==> src/rtl/rnoc_pkg.sv <==
// Shared types and helpers for the mesh router route computation stage.
// Contents: output direction enum, routing mode constants, dimension-order route functions.
// Coordinates are passed zero-extended to CW bits so one function serves every mesh size.
package rnoc_pkg;

    typedef enum logic [2:0] {
        P_LOCAL = 3'd0,
        P_NORTH = 3'd1,
        P_EAST  = 3'd2,
        P_SOUTH = 3'd3,
        P_WEST  = 3'd4
    } port_e;

    localparam int ALGO_XY  = 0;
    localparam int ALGO_YX  = 1;
    localparam int ALGO_ALT = 2;

    localparam int CW = 16;

    // X dimension first; y grows northward.
    function automatic port_e route_xy(input logic [CW-1:0] id_x, input logic [CW-1:0] id_y,
                                       input logic [CW-1:0] dst_x, input logic [CW-1:0] dst_y);
        port_e r;
        if (dst_x > id_x)      r = P_EAST;
        else if (dst_x < id_x) r = P_WEST;
        else if (dst_y > id_y) r = P_NORTH;
        else if (dst_y < id_y) r = P_SOUTH;
        else                   r = P_LOCAL;
        return r;
    endfunction

    // Y dimension first.
    function automatic port_e route_yx(input logic [CW-1:0] id_x, input logic [CW-1:0] id_y,
                                       input logic [CW-1:0] dst_x, input logic [CW-1:0] dst_y);
        port_e r;
        if (dst_y > id_y)      r = P_NORTH;
        else if (dst_y < id_y) r = P_SOUTH;
        else if (dst_x > id_x) r = P_EAST;
        else if (dst_x < id_x) r = P_WEST;
        else                   r = P_LOCAL;
        return r;
    endfunction

endpackage

==> src/rtl/rc_port.sv <==
// Per-input-port route computation: latches a route on a head flit, holds it until the tail fires.
// Ports: clk/rst, router id, flit front status (valid/head/tail/fire), head destination,
//        registered route_valid/route_sel and 1-cycle err_dst/err_proto pulses (1-cycle latency).
module rc_port
    import rnoc_pkg::*;
#(
    parameter int X_SIZE = 4,
    parameter int Y_SIZE = 4,
    parameter int ALGO   = 0,
    parameter int XW     = 2,
    parameter int YW     = 2
) (
    input  logic          clk,
    input  logic          rst,
    input  logic [XW-1:0] id_x,
    input  logic [YW-1:0] id_y,
    input  logic          in_valid,
    input  logic          in_head,
    input  logic          in_tail,
    input  logic          in_fire,
    input  logic [XW-1:0] dst_x,
    input  logic [YW-1:0] dst_y,
    output logic          route_valid,
    output port_e         route_sel,
    output logic          err_dst,
    output logic          err_proto
);

    typedef enum logic {IDLE = 1'b0, ACTIVE = 1'b1} state_e;

    state_e state_q, state_d;
    port_e  route_q, route_d;
    logic   alt_q, alt_d;
    logic   err_dst_d, err_proto_d;
    logic   oob;
    logic   use_yx;
    port_e  route_calc;

    always_ff @(posedge clk) begin
        if (rst) begin
            state_q   <= IDLE;
            route_q   <= P_LOCAL;
            alt_q     <= 1'b0;
            err_dst   <= 1'b0;
            err_proto <= 1'b0;
        end else begin
            state_q   <= state_d;
            route_q   <= route_d;
            alt_q     <= alt_d;
            err_dst   <= err_dst_d;
            err_proto <= err_proto_d;
        end
    end

    always_comb begin
        oob        = (32'(dst_x) >= 32'(X_SIZE)) || (32'(dst_y) >= 32'(Y_SIZE));
        use_yx     = (ALGO == ALGO_YX) || ((ALGO == ALGO_ALT) && alt_q);
        route_calc = use_yx ? route_yx(CW'(id_x), CW'(id_y), CW'(dst_x), CW'(dst_y))
                            : route_xy(CW'(id_x), CW'(id_y), CW'(dst_x), CW'(dst_y));

        state_d     = state_q;
        route_d     = route_q;
        alt_d       = alt_q;
        err_dst_d   = 1'b0;
        err_proto_d = 1'b0;

        case (state_q)
            IDLE: begin
                if (in_valid && in_head) begin
                    state_d   = ACTIVE;
                    // Unroutable destinations drain to the local port.
                    route_d   = oob ? P_LOCAL : route_calc;
                    err_dst_d = oob;
                    if (ALGO == ALGO_ALT) alt_d = ~alt_q;
                end else if (in_valid) begin
                    err_proto_d = 1'b1;
                end
            end
            ACTIVE: begin
                if (in_valid && in_fire && in_tail) begin
                    state_d = IDLE;
                end else if (in_valid && in_head) begin
                    err_proto_d = 1'b1;
                end
            end
            default: state_d = IDLE;
        endcase
    end

    assign route_valid = (state_q == ACTIVE);
    assign route_sel   = route_q;

endmodule

==> src/rtl/rc_seq.sv <==
// Registered route computation for all router input ports (one independent rc_port each).
// Ports: clk/rst, router id, per-port flit status and head destination vectors,
//        per-port route_valid/route_sel (1 cycle after head) and err_dst/err_proto pulses.
module rc_seq
    import rnoc_pkg::*;
#(
    parameter int X_SIZE    = 4,
    parameter int Y_SIZE    = 4,
    parameter int NUM_PORTS = 5,
    parameter int ALGO      = 0,
    localparam int XW = ($clog2(X_SIZE) > 1) ? $clog2(X_SIZE) : 1,
    localparam int YW = ($clog2(Y_SIZE) > 1) ? $clog2(Y_SIZE) : 1
) (
    input  logic                           clk,
    input  logic                           rst,
    input  logic [XW-1:0]                  id_x,
    input  logic [YW-1:0]                  id_y,
    input  logic [NUM_PORTS-1:0]           in_valid,
    input  logic [NUM_PORTS-1:0]           in_head,
    input  logic [NUM_PORTS-1:0]           in_tail,
    input  logic [NUM_PORTS-1:0]           in_fire,
    input  logic [NUM_PORTS-1:0][XW-1:0]   dst_x,
    input  logic [NUM_PORTS-1:0][YW-1:0]   dst_y,
    output logic [NUM_PORTS-1:0]           route_valid,
    output port_e [NUM_PORTS-1:0]          route_sel,
    output logic [NUM_PORTS-1:0]           err_dst,
    output logic [NUM_PORTS-1:0]           err_proto
);

    for (genvar g = 0; g < NUM_PORTS; g++) begin : g_port
        rc_port #(
            .X_SIZE (X_SIZE),
            .Y_SIZE (Y_SIZE),
            .ALGO   (ALGO),
            .XW     (XW),
            .YW     (YW)
        ) u_port (
            .clk         (clk),
            .rst         (rst),
            .id_x        (id_x),
            .id_y        (id_y),
            .in_valid    (in_valid[g]),
            .in_head     (in_head[g]),
            .in_tail     (in_tail[g]),
            .in_fire     (in_fire[g]),
            .dst_x       (dst_x[g]),
            .dst_y       (dst_y[g]),
            .route_valid (route_valid[g]),
            .route_sel   (route_sel[g]),
            .err_dst     (err_dst[g]),
            .err_proto   (err_proto[g])
        );
    end

endmodule

==> config.mk <==
export PLATFORM = ihp-sg13g2
export DESIGN_NAME = rc_seq
export DESIGN_NICKNAME = d
export VERILOG_FILES = /design/src/rtl/rnoc_pkg.sv /design/src/rtl/rc_port.sv /design/src/rtl/rc_seq.sv
export SDC_FILE = /design/constraint.sdc
export NUM_CORES = 1
export LEC_CHECK = 0
export BUFFER_PORTS_ARGS = -buffer_cell sg13g2_buf_2
export CAP_MARGIN = 10
export CORE_MARGIN = 25
export CORE_UTILIZATION = 43
export DETAILED_ROUTE_END_ITERATION = 12
export HOLD_SLACK_MARGIN = 0.06
export PLACE_DENSITY = 0.77
export SYNTH_ARGS = -nofsm -noshare
export SYNTH_HDL_FRONTEND = slang
export SYNTH_HIERARCHICAL = 1
export SYNTH_SLANG_ARGS = --single-unit
==> constraint.sdc <==
create_clock -name clk -period 0.8 [get_ports clk]
set_input_delay 0.12 -clock clk [delete_from_list [all_inputs] [get_ports clk]]
set_output_delay 0.12 -clock clk [all_outputs]
set_load 0.1 [all_outputs]
==> out/qor.yml, run 1 <==
sta:
  setup-violations-final: 0
  max_freq_mhz: 1300
  drv_fanout: 0
  period_share: 0.960
  slew_violations: 0
  finalCriticalPeriod_ns: 0.768
  hold_violations: 0
  worst_slack_ns: 0.0320
  relSlewSlack: 0.911
  rsz0062_at_grt: "yes"
  tightestPinTransition_ns: 0.222
  setup_tns_ns: 0
  skew_ns: 0.00492
setup_path:
  r2r_cells: 5
  rrSetupSlack_ns: 0.03
  path_delay_family: "simple AND/OR/NAND/NOR gates"
  critPathMaxFanout: 5
  crit_type: "reg -> reg"
  crit_path_max_incr_delay_ns: 0.20
  cp-start-kind: "register"
  path_buf_inv: 1
  end_kind: "register"
  critPathSlowestCell: "dfrbpq_2"
  cp.arrival_ns: 0.83
  worstReg2RegEnd: "g_port[2].u_port/route_sel[0]$_SDFFE_PP0P_"
  path_cells: "nand3b_1 > buf_4 > nor2_2 > nand3_1 > o21ai_1"
  reg2reg_from: "g_port[2].u_port/route_valid$_SDFF_PP0_"
  required_ns: 0.87
grt:
  grt_max_degree: 9
  gr-usage-all-layers: 0.0533
  grt_pass1_wl_um: 10500
  grt_pass1_vias: 1706
  antenna_found_initial: 0
  globalRouteOverflowTotal: 0
drt:
  drt_wl_total_um: 7080
  post_drt_wl_per_cell_um: 20.4
  num_vias: 1692
  firstDrtPassIters: 4
  route.detailed.drc: 0
  viasPerCell: 4.88
  drtIter0Drc: 108
  ant_nets: 0
synth:
  seq_area_frac_synth: 0.410
  synth_cell_types: 22
  yosys_warnings: 8
  avgSynthCellArea_um2: 13.6
  yosys_register_bits: 25
  syn_inst: 220
  syn_area_mm2: 0.00298
clock_tree:
  clkTransAtPathRegs_ns: 0.05
  cts_hold_buf: 0
  clk_latency_ns: 0.19
  tritoncts: "done"
  htree_levels: 2
  cts.sinks: 25
  cts_root_buf: "buf_4"
  cts-buffers-inserted: 5
  clock_path_buffers: 2
cells_and_area:
  antennaDiodeCount: 0
  area_delta_synth_final_pct: 42.5
  fin_area_mm2: 0.00425
  final_nets: 392
  drive_gt1_frac: 0.285
  fin_util: 0.649
die:
  num_rows: 21
  die_w_um: 133
  core_area_mm2: 0.00655
  fp.dieH_um: 133
  initial_utilization: 0.455
  dieArea_mm2: 0.0178
  io_pins: 76
  n_tap_cell: 0
min_path:
  worstHoldStart: "in_valid[0]"
  min_path_cells: 3
  hold_path.class: "in -> reg"
  whs_endpoint: "g_port[0].u_port/err_proto$_SDFF_PP0_"
placement:
  place.gp.congestion: 0.560
  placed_area_mm2: 0.00402
  hpwl_um: 6010
  dp_slack_ns: -0.115
  port_buffers: 70
flow_run:
  cap_violations: 0
power_and_ir_drop:
  ir_drop_mv: 6.06
  p_per_area_mw_per_mm2: 725
  totalPowerFinal_mw: 3.08
  leakagePower_nw: 165
status:
  outcome: "completed"
==> power breakdown <==
group,internal [mW],total (mW),switching (mW)
Sequential,1.77,1.79,0.0188
Combinational,0.277,0.776,0.500
Clock,0.242,0.515,0.273
==> synthesized netlist by cell type <==
cell | number | area [um^2]
a221oi_1 | 5 | 72.6
xnor2_1 | 5 | 72.6
tielo | 5 | 36.3
o21ai_1 | 20 | 181
nor3_1 | 10 | 90.7
inv_1 | 20 | 109
nand3_1 | 5 | 45.4
buf_1 | 5 | 36.3
dfrbpq_1 | 25 | 1220
and3_1 | 5 | 63.5
nand3b_1 | 10 | 127
a21oi_1 | 20 | 181
nand2b_1 | 15 | 136
tiehi | 5 | 36.3
and2_1 | 5 | 45.4
a21o_1 | 5 | 63.5
nand2_1 | 20 | 145
nor2b_1 | 5 | 45.4
nand4_1 | 5 | 54.4
nor2_1 | 15 | 109
buf_2 | 5 | 45.4
or3_1 | 5 | 63.5
==> stage by stage <==
stage               hold slack [ns]  std cells
CTS                          0.0881        342
detailed placement            0.290        331
global route                 0.0976        347
global placement              0.285        331
floorplan                     0.173        240
finish                       0.0995        347
==> worst max-delay path by stage <==
stage                                            startpoint                                    endpoint  cells after the start
floorplan           g_port[0].u_port/route_valid$_SDFF_PP0_  g_port[0].u_port/route_sel[0]$_SDFFE_PP0P_                      5
global placement                                    id_x[0]  g_port[4].u_port/route_sel[2]$_SDFFE_PP0P_                      7
detailed placement                                  id_x[0]  g_port[4].u_port/route_sel[1]$_SDFFE_PP0P_                      6
CTS                 g_port[3].u_port/route_valid$_SDFF_PP0_                              route_valid[3]                      2
global route        g_port[2].u_port/route_valid$_SDFF_PP0_  g_port[2].u_port/route_sel[0]$_SDFFE_PP0P_                      5
finish              g_port[2].u_port/route_valid$_SDFF_PP0_  g_port[2].u_port/route_sel[0]$_SDFFE_PP0P_                      5
==> area by class of cell <==
| cell class | count | area (um^2) |
|---|---|---|
| clock inverter | 3 | 16.3 |
| inverter | 20 | 109 |
| tie | 30 | 218 |
| timing repair buffer | 109 | 1080 |
| fill | 371 | 2300 |
| clock buffer | 5 | 72.6 |
| sequential | 25 | 1230 |
| multi-input combinational | 155 | 1520 |
==> state kept, by name, summed over array words and instances (netlist names) <==
register,cells
g_port.u_port/err_proto,5
g_port.u_port/route_sel,15
g_port.u_port/route_valid,5
==> cell families after synthesis <==
logic type / after synthesis / synth area share
AO/OA/AOI/OAI: 50 / 0.167
XOR/XNOR: 5 / 0.0243
buffers and inverters: 30 / 0.0638
flip-flops: 25 / 0.410
other: 10 / 0.0243
AND/OR/NAND/NOR: 100 / 0.310
==> tightest hold or removal path: stages <==
cell,delay [ns]
buf_2,0.06
inv_1,0.04
nor3_1,0.04
==> what timing repair did <==
action | CTS | global route
resized for setup | 3 | 4
setup endpoints to repair | 9 | 13
setup buffers | 3 | 5
pin swaps | 0 | 2
==> placed cells by master, fill, tap and decap left out, types with 12 or more instances in the layout <==
cell type	n
tiehi	25
buf_1	26
inv_1	23
a21oi_1	20
dfrbpq_1	20
nand2b_1	15
buf_4	12
buf_2	69
nand2_1	20
o21ai_1	20
==> layer usage <==
metal   wire, um  share of wire  track usage  vias up
Metal5         0              0            0        -
Metal2      3850           0.54        0.134      687
Metal4       188          0.027            0        0
Metal3      3040           0.43       0.0846       27
Metal1         -              -            -      978
(Power assumes the default switching activity.)
==> run 2, diff against run 1 <==
--- a/config.mk
+++ b/config.mk
@@ -12,6 +12,7 @@
 export DETAILED_ROUTE_END_ITERATION = 12
 export HOLD_SLACK_MARGIN = 0.06
 export PLACE_DENSITY = 0.77
+export REMOVE_ABC_BUFFERS = 1
 export SYNTH_ARGS = -nofsm -noshare
 export SYNTH_HDL_FRONTEND = slang
 export SYNTH_HIERARCHICAL = 1
==> out/qor.yml, run 2 (synthesis results as in run 1) <==
cells_and_area:
  drive_gt1_frac: 0.271  # was 0.285
  area_delta_synth_final_pct: 44.7  # was 42.5%
  antennaDiodeCount: 0  # unchanged
  largest_reg_flops: 15  # unchanged
  fin_util: 0.659  # was 0.649
  final_cell_mix: "70 x buf_2, 28 x buf_1, 25 x dfrbpq_1, 25 x tiehi, 23 x inv_1"  # was 69 x buf_2, 26 x buf_1, 25 x tiehi
  final_common_cell: "buf_2"  # unchanged
  final_nets: 396  # was 392
placement:
  dp_slack_ns: -0.155  # was -0.115 ns
  port_buffers: 70  # unchanged
  hpwl_um: 6330  # was 6010 um
  place.gp.congestion: 0.535  # was 0.560
power_and_ir_drop:
  p_per_area_mw_per_mm2: 727  # was 725 mW/mm^2
  p_sw_mw: 0.841  # was 0.791 mW
  ir_drop_mv: 7.34  # was 6.06 mV
  netSwitchingFraction: 0.268  # was 0.257
  power_frac_clock: 0.176  # was 0.167
  power_frac_seq: 0.568  # was 0.581
  p_int_mw: 2.30  # was 2.29 mW
  pwr-share-comb: 0.256  # was 0.252
  leakagePower_nw: 168  # was 165 nW
setup_path:
  crit_cells: 4  # was 5
  r2r_cells: 4  # was 5
  path_delay_family: "flip-flops"  # was simple AND/OR/NAND/NOR gates
  end_kind: "register"  # unchanged
  path_cells: "nand3b_1 > buf_2 > a21o_1 > a21oi_2"  # was nand3b_1 > buf_4 > nor2_2 > nand3_1 > o21ai_1
  path_buf_inv: 1  # unchanged
  critPathSlowestCell: "dfrbpq_1"  # was dfrbpq_2
  cp-start-kind: "register"  # unchanged
  crit_path_max_incr_delay_ns: 0.20  # about the same
  crit_type: "reg -> reg"  # unchanged
  cp.arrival_ns: 0.89  # was 0.83 ns
  required_ns: 0.89  # was 0.87 ns
  critPathMaxFanout: 3  # was 5
sta:
  setup-violations-final: 0  # unchanged
  slew_violations: 0  # unchanged
  period_share: 0.999  # was 0.960
  finalCriticalPeriod_ns: 0.799  # was 0.768 ns
  drv_fanout: 0  # unchanged
  skew_ns: 0.0159  # was 0.00492 ns
  max_freq_mhz: 1250  # was 1300 MHz
  rsz0062_at_grt: "yes"  # unchanged
  hold_violations: 0  # unchanged
  hold_slack_ns: 0.0804  # was 0.0995 ns
  tightestPinTransition_ns: 0.222  # about the same
  relSlewSlack: 0.911  # about the same
  worst_slack_ns: 0.000533  # was 0.0320 ns
grt:
  gr-usage-all-layers: 0.0580  # was 0.0533
  globalRouteOverflowTotal: 0  # unchanged
  grt_pass1_vias: 1726  # was 1,706
  antenna_found_initial: 0  # unchanged
  grt_max_degree: 9  # unchanged
  grt_pass1_wl_um: 11400  # was 10,500 um
clock_tree:
  clkTransAtPathRegs_ns: 0.06  # was 0.05 ns
  cts-buffers-inserted: 5  # unchanged
  clk_latency_ns: 0.21  # was 0.19 ns
  cts_root_buf: "buf_4"  # unchanged
  tritoncts: "done"  # unchanged
  cts.sinks: 25  # unchanged
  htree_levels: 2  # unchanged
  clock_path_buffers: 2  # unchanged
die:
  core_area_mm2: 0.00655  # unchanged
  n_tap_cell: 0  # unchanged
  die_w_um: 133  # unchanged
  num_rows: 21  # unchanged
  fp.dieH_um: 133  # unchanged
  dieArea_mm2: 0.0178  # unchanged
  initial_utilization: 0.455  # unchanged
  io_pins: 76  # unchanged
drt:
  ant_nets: 0  # unchanged
  num_vias: 1768  # was 1,692
  post_drt_wl_per_cell_um: 22.0  # was 20.4 um
  viasPerCell: 5.04  # was 4.88
  route.detailed.drc: 0  # unchanged
  drt_wl_total_um: 7720  # was 7080 um
  drtIter0Drc: 134  # was 108
  firstDrtPassIters: 4  # unchanged
status:
  outcome: "completed"  # unchanged
flow_run:
  cap_violations: 0  # unchanged
min_path:
  hold_path.class: "in -> reg"  # unchanged
  min_path_cells: 3  # unchanged
## run 2: worst register-to-register path: stages, from the launching register on
cell      delay, ns
dfrbpq_1       0.20
nand3b_1       0.18
buf_2          0.14
a21o_1         0.12
a21oi_2        0.06
## run 2: stage by stage
step / cell area (um^2) / setup TNS, ns / power [mW] / instances
2_1_floorplan: 3050 / -4.22 / 2.29 / 230
3_3_place_gp: 4020 / -0.662 / 2.54 / 333
3_5_place_dp: 4020 / -1.17 / 2.55 / 333
4_1_cts: 4190 / 0 / 3.12 / 344
5_1_grt: 4320 / -0.428 / 3.27 / 351
6_report: 4320 / 0 / 3.14 / 351
## run 2: cell type report
cell class,instances,area [um^2]
fill,345,2230
multi-input combinational,155,1530
tie,30,218
clock inverter,3,16.3
clock buffer,5,72.6
inverter,20,109
sequential,25,1220
timing repair buffer,113,1150
## run 2: power by group through the flow
stage / logic [mW] / registers, mW / clock network (mW)
floorplan: 0.252 / 2.04 / 0
global placement: 0.732 / 1.81 / 0
detailed placement: 0.747 / 1.81 / 0
CTS: 0.773 / 1.78 / 0.562
global route: 0.866 / 1.78 / 0.624
finish: 0.805 / 1.78 / 0.553
## run 2: final timing paths
check	startpoint	end	slack (ns)
worst max register to register	g_port[2].u_port/route_valid$_SDFF_PP0_	g_port[2].u_port/route_sel[2]$_SDFFE_PP0P_	0.0005
worst max-delay path	g_port[2].u_port/route_valid$_SDFF_PP0_	g_port[2].u_port/route_sel[2]$_SDFFE_PP0P_	0.0005
worst min register to register	g_port[0].u_port/route_sel[0]$_SDFFE_PP0P_	g_port[0].u_port/route_sel[0]$_SDFFE_PP0P_	0.30
worst min-delay path	in_valid[2]	g_port[2].u_port/err_proto$_SDFF_PP0_	0.08
## run 2: repair_timing
| item | CTS | global route |
|---|---|---|
| endpoints found under the hold margin | 1 | 0 |
| pin swaps | 0 | 14 |
| setup buffers | 2 | 7 |
| setup endpoints to repair | 7 | 17 |
| resized for setup | 8 | 14 |
| gates cloned | 0 | 0 |
| hold buffers | 1 | 0 |
## run 2: routing by layer
layer	wire length (um)	vias to the layer above	GRT usage
Metal1	-	986	-
Metal2	4580	737	0.158
Metal3	2970	45	0.0828
Metal4	168	0	0
Metal5	0	-	0
==> run 3, diff against run 2 <==
--- a/config.mk
+++ b/config.mk
@@ -13,6 +13,7 @@
 export HOLD_SLACK_MARGIN = 0.06
 export PLACE_DENSITY = 0.77
 export REMOVE_ABC_BUFFERS = 1
+export SETUP_SLACK_MARGIN = 0.5
 export SYNTH_ARGS = -nofsm -noshare
 export SYNTH_HDL_FRONTEND = slang
 export SYNTH_HIERARCHICAL = 1
==> out/qor.yml, run 3 (synthesis results as in run 1) <==
die:
  io_pins: 76  # unchanged
  fp.dieH_um: 133  # unchanged
  dieArea_mm2: 0.0178  # unchanged
  num_rows: 21  # unchanged
  initial_utilization: 0.455  # unchanged
  die_w_um: 133  # unchanged
  n_tap_cell: 0  # unchanged
  core_area_mm2: 0.00655  # unchanged
clock_tree:
  cts-buffers-inserted: 5  # unchanged
  tritoncts: "done"  # unchanged
  htree_levels: 2  # unchanged
  clock_path_buffers: 2  # unchanged
  cts_root_buf: "buf_4"  # unchanged
  clk_latency_ns: 0.20  # was 0.21 ns
  clkTransAtPathRegs_ns: 0.06  # about the same
  cts.sinks: 25  # unchanged
sta:
  slew_violations: 0  # unchanged
  skew_ns: 0.0110  # was 0.0159 ns
  rsz0062_at_grt: "yes"  # unchanged
  drv_fanout: 0  # unchanged
  max_freq_mhz: 1250  # about the same
  finalCriticalPeriod_ns: 0.798  # was 0.799 ns
  hold_violations: 0  # unchanged
  setup-violations-final: 0  # unchanged
  tightestPinTransition_ns: 0.193  # was 0.222 ns
  relSlewSlack: 0.923  # was 0.911
  period_share: 0.997  # was 0.999
placement:
  dp.cells: 333  # unchanged
  hpwl_um: 6330  # unchanged
  place.gp.congestion: 0.535  # unchanged
  port_buffers: 70  # unchanged
drt:
  post_drt_wl_per_cell_um: 24.5  # was 22.0 um
  drt_wl_total_um: 9010  # was 7720 um
  firstDrtPassIters: 4  # unchanged
  viasPerCell: 5.23  # was 5.04
  drtIter0Drc: 178  # was 134
  ant_nets: 0  # unchanged
  num_vias: 1923  # was 1,768
  route.detailed.drc: 0  # unchanged
grt:
  grt_pass1_wl_um: 12800  # was 11,400 um
  gr-usage-all-layers: 0.0656  # was 0.0580
  globalRouteOverflowTotal: 0  # unchanged
  grt_pass1_vias: 1878  # was 1,726
  grt_max_degree: 9  # unchanged
  antenna_found_initial: 0  # unchanged
cells_and_area:
  final_cell_mix: "55 x buf_2, 33 x buf_1, 25 x tiehi"  # was 70 x buf_2, 28 x buf_1, 25 x dfrbpq_1, 25 x tiehi, 23 x inv_1
  drive_gt1_frac: 0.408  # was 0.271
  fin_util: 0.840  # was 0.659
  final_nets: 413  # was 396
  largest_reg_flops: 15  # unchanged
  fillers: 234  # was 345
  final_cells: 368  # was 351
  antennaDiodeCount: 0  # unchanged
  final_common_cell: "buf_2"  # unchanged
  area_delta_synth_final_pct: 84.5  # was 44.7%
power_and_ir_drop:
  p_per_area_mw_per_mm2: 630  # was 727 mW/mm^2
  totalPowerFinal_mw: 3.47  # was 3.14 mW
  leakagePower_nw: 134  # was 168 nW
  ir_drop_mv: 7.87  # was 7.34 mV
flow_run:
  cap_violations: 0  # unchanged
setup_path:
  cp.arrival_ns: 0.85  # was 0.89 ns
  cp-start-kind: "register"  # unchanged
  crit_path_max_incr_delay_ns: 0.20  # about the same
  critPathMaxFanout: 4  # was 3
  path_delay_family: "flip-flops"  # unchanged
  path_buf_inv: 1  # unchanged
  required_ns: 0.85  # was 0.89 ns
  critPathSlowestCell: "dfrbpq_2"  # was dfrbpq_1
  crit_type: "reg -> reg"  # unchanged
  end_kind: "register"  # unchanged
  path_cells: "nand3b_1 > buf_2 > a221oi_1"  # was nand3b_1 > buf_2 > a21o_1 > a21oi_2
min_path:
  hold_path.class: "in -> reg"  # unchanged
status:
  outcome: "completed"  # unchanged
-- run 3: changes by cell type in the layout (fill, tap and decap cells not counted), sizes merged --
cell and change:
dlygate4sd3 -1, buf +18
-- run 3: per-stage QoR --
step	setup WS (ns)	TNS [ns]	instance area [um^2]	hold WS, ns
finish	0.00222	0	5510	0.0564
global route	-0.0684	-0.402	5510	0.0458
CTS	0.0236	0	5140	0.0457
detailed placement	-0.155	-1.17	4020	0.268
global placement	-0.0843	-0.662	4020	0.266
floorplan	-0.252	-4.22	3050	0.173
-- run 3: layer usage --
metal,wire (um),global-route usage
Metal3,3270,0.0880
Metal2,5500,0.186
Metal5,0,0
Metal4,230,0
-- run 3: path summary, 6_finish.rpt --
| path | startpoint | endpoint | slack (ns) | cells after the start |
|---|---|---|---|---|
| worst max register to register | g_port[3].u_port/route_valid$_SDFF_PP0_ | g_port[3].u_port/route_sel[1]$_SDFFE_PP0P_ | 0.002 | 3 |
| worst min-delay path | rst | g_port[2].u_port/route_sel[2]$_SDFFE_PP0P_ | 0.06 | 2 |
| worst max-delay path | g_port[3].u_port/route_valid$_SDFF_PP0_ | g_port[3].u_port/route_sel[1]$_SDFFE_PP0P_ | 0.002 | 3 |
| worst min register to register | g_port[4].u_port/route_sel[1]$_SDFFE_PP0P_ | g_port[4].u_port/route_sel[1]$_SDFFE_PP0P_ | 0.34 | 2 |
-- run 3: timing repair --
item / CTS / global route
pin swaps: 17 / 19
gates resized for setup: 107 / 40
hold endpoints to repair: 1 / 1
endpoints found under the setup margin: 50 / 50
setup buffers: 19 / 8
-- run 3: final cells by class --
cell class                 instances  area [um^2]  share of cell area
sequential                        25         1260               0.230
multi-input combinational        155         1650               0.299
clock inverter                     3         16.3             0.00297
clock buffer                       5         72.6              0.0132
inverter                          20          109              0.0198
timing repair buffer             130         2180               0.396
tie                               30          218              0.0395
-- run 3: power by group --
part,internal (mW),switching (mW)
combinational,0.529,0.563
clock,0.243,0.305
sequential,1.78,0.0424
total,2.56,0.910
-- run 3: worst reg2reg max path, stage by stage, from the launching register on --
cell and delay, ns:
dfrbpq_2 0.20, nand3b_1 0.18, buf_2 0.13, a221oi_1 0.15
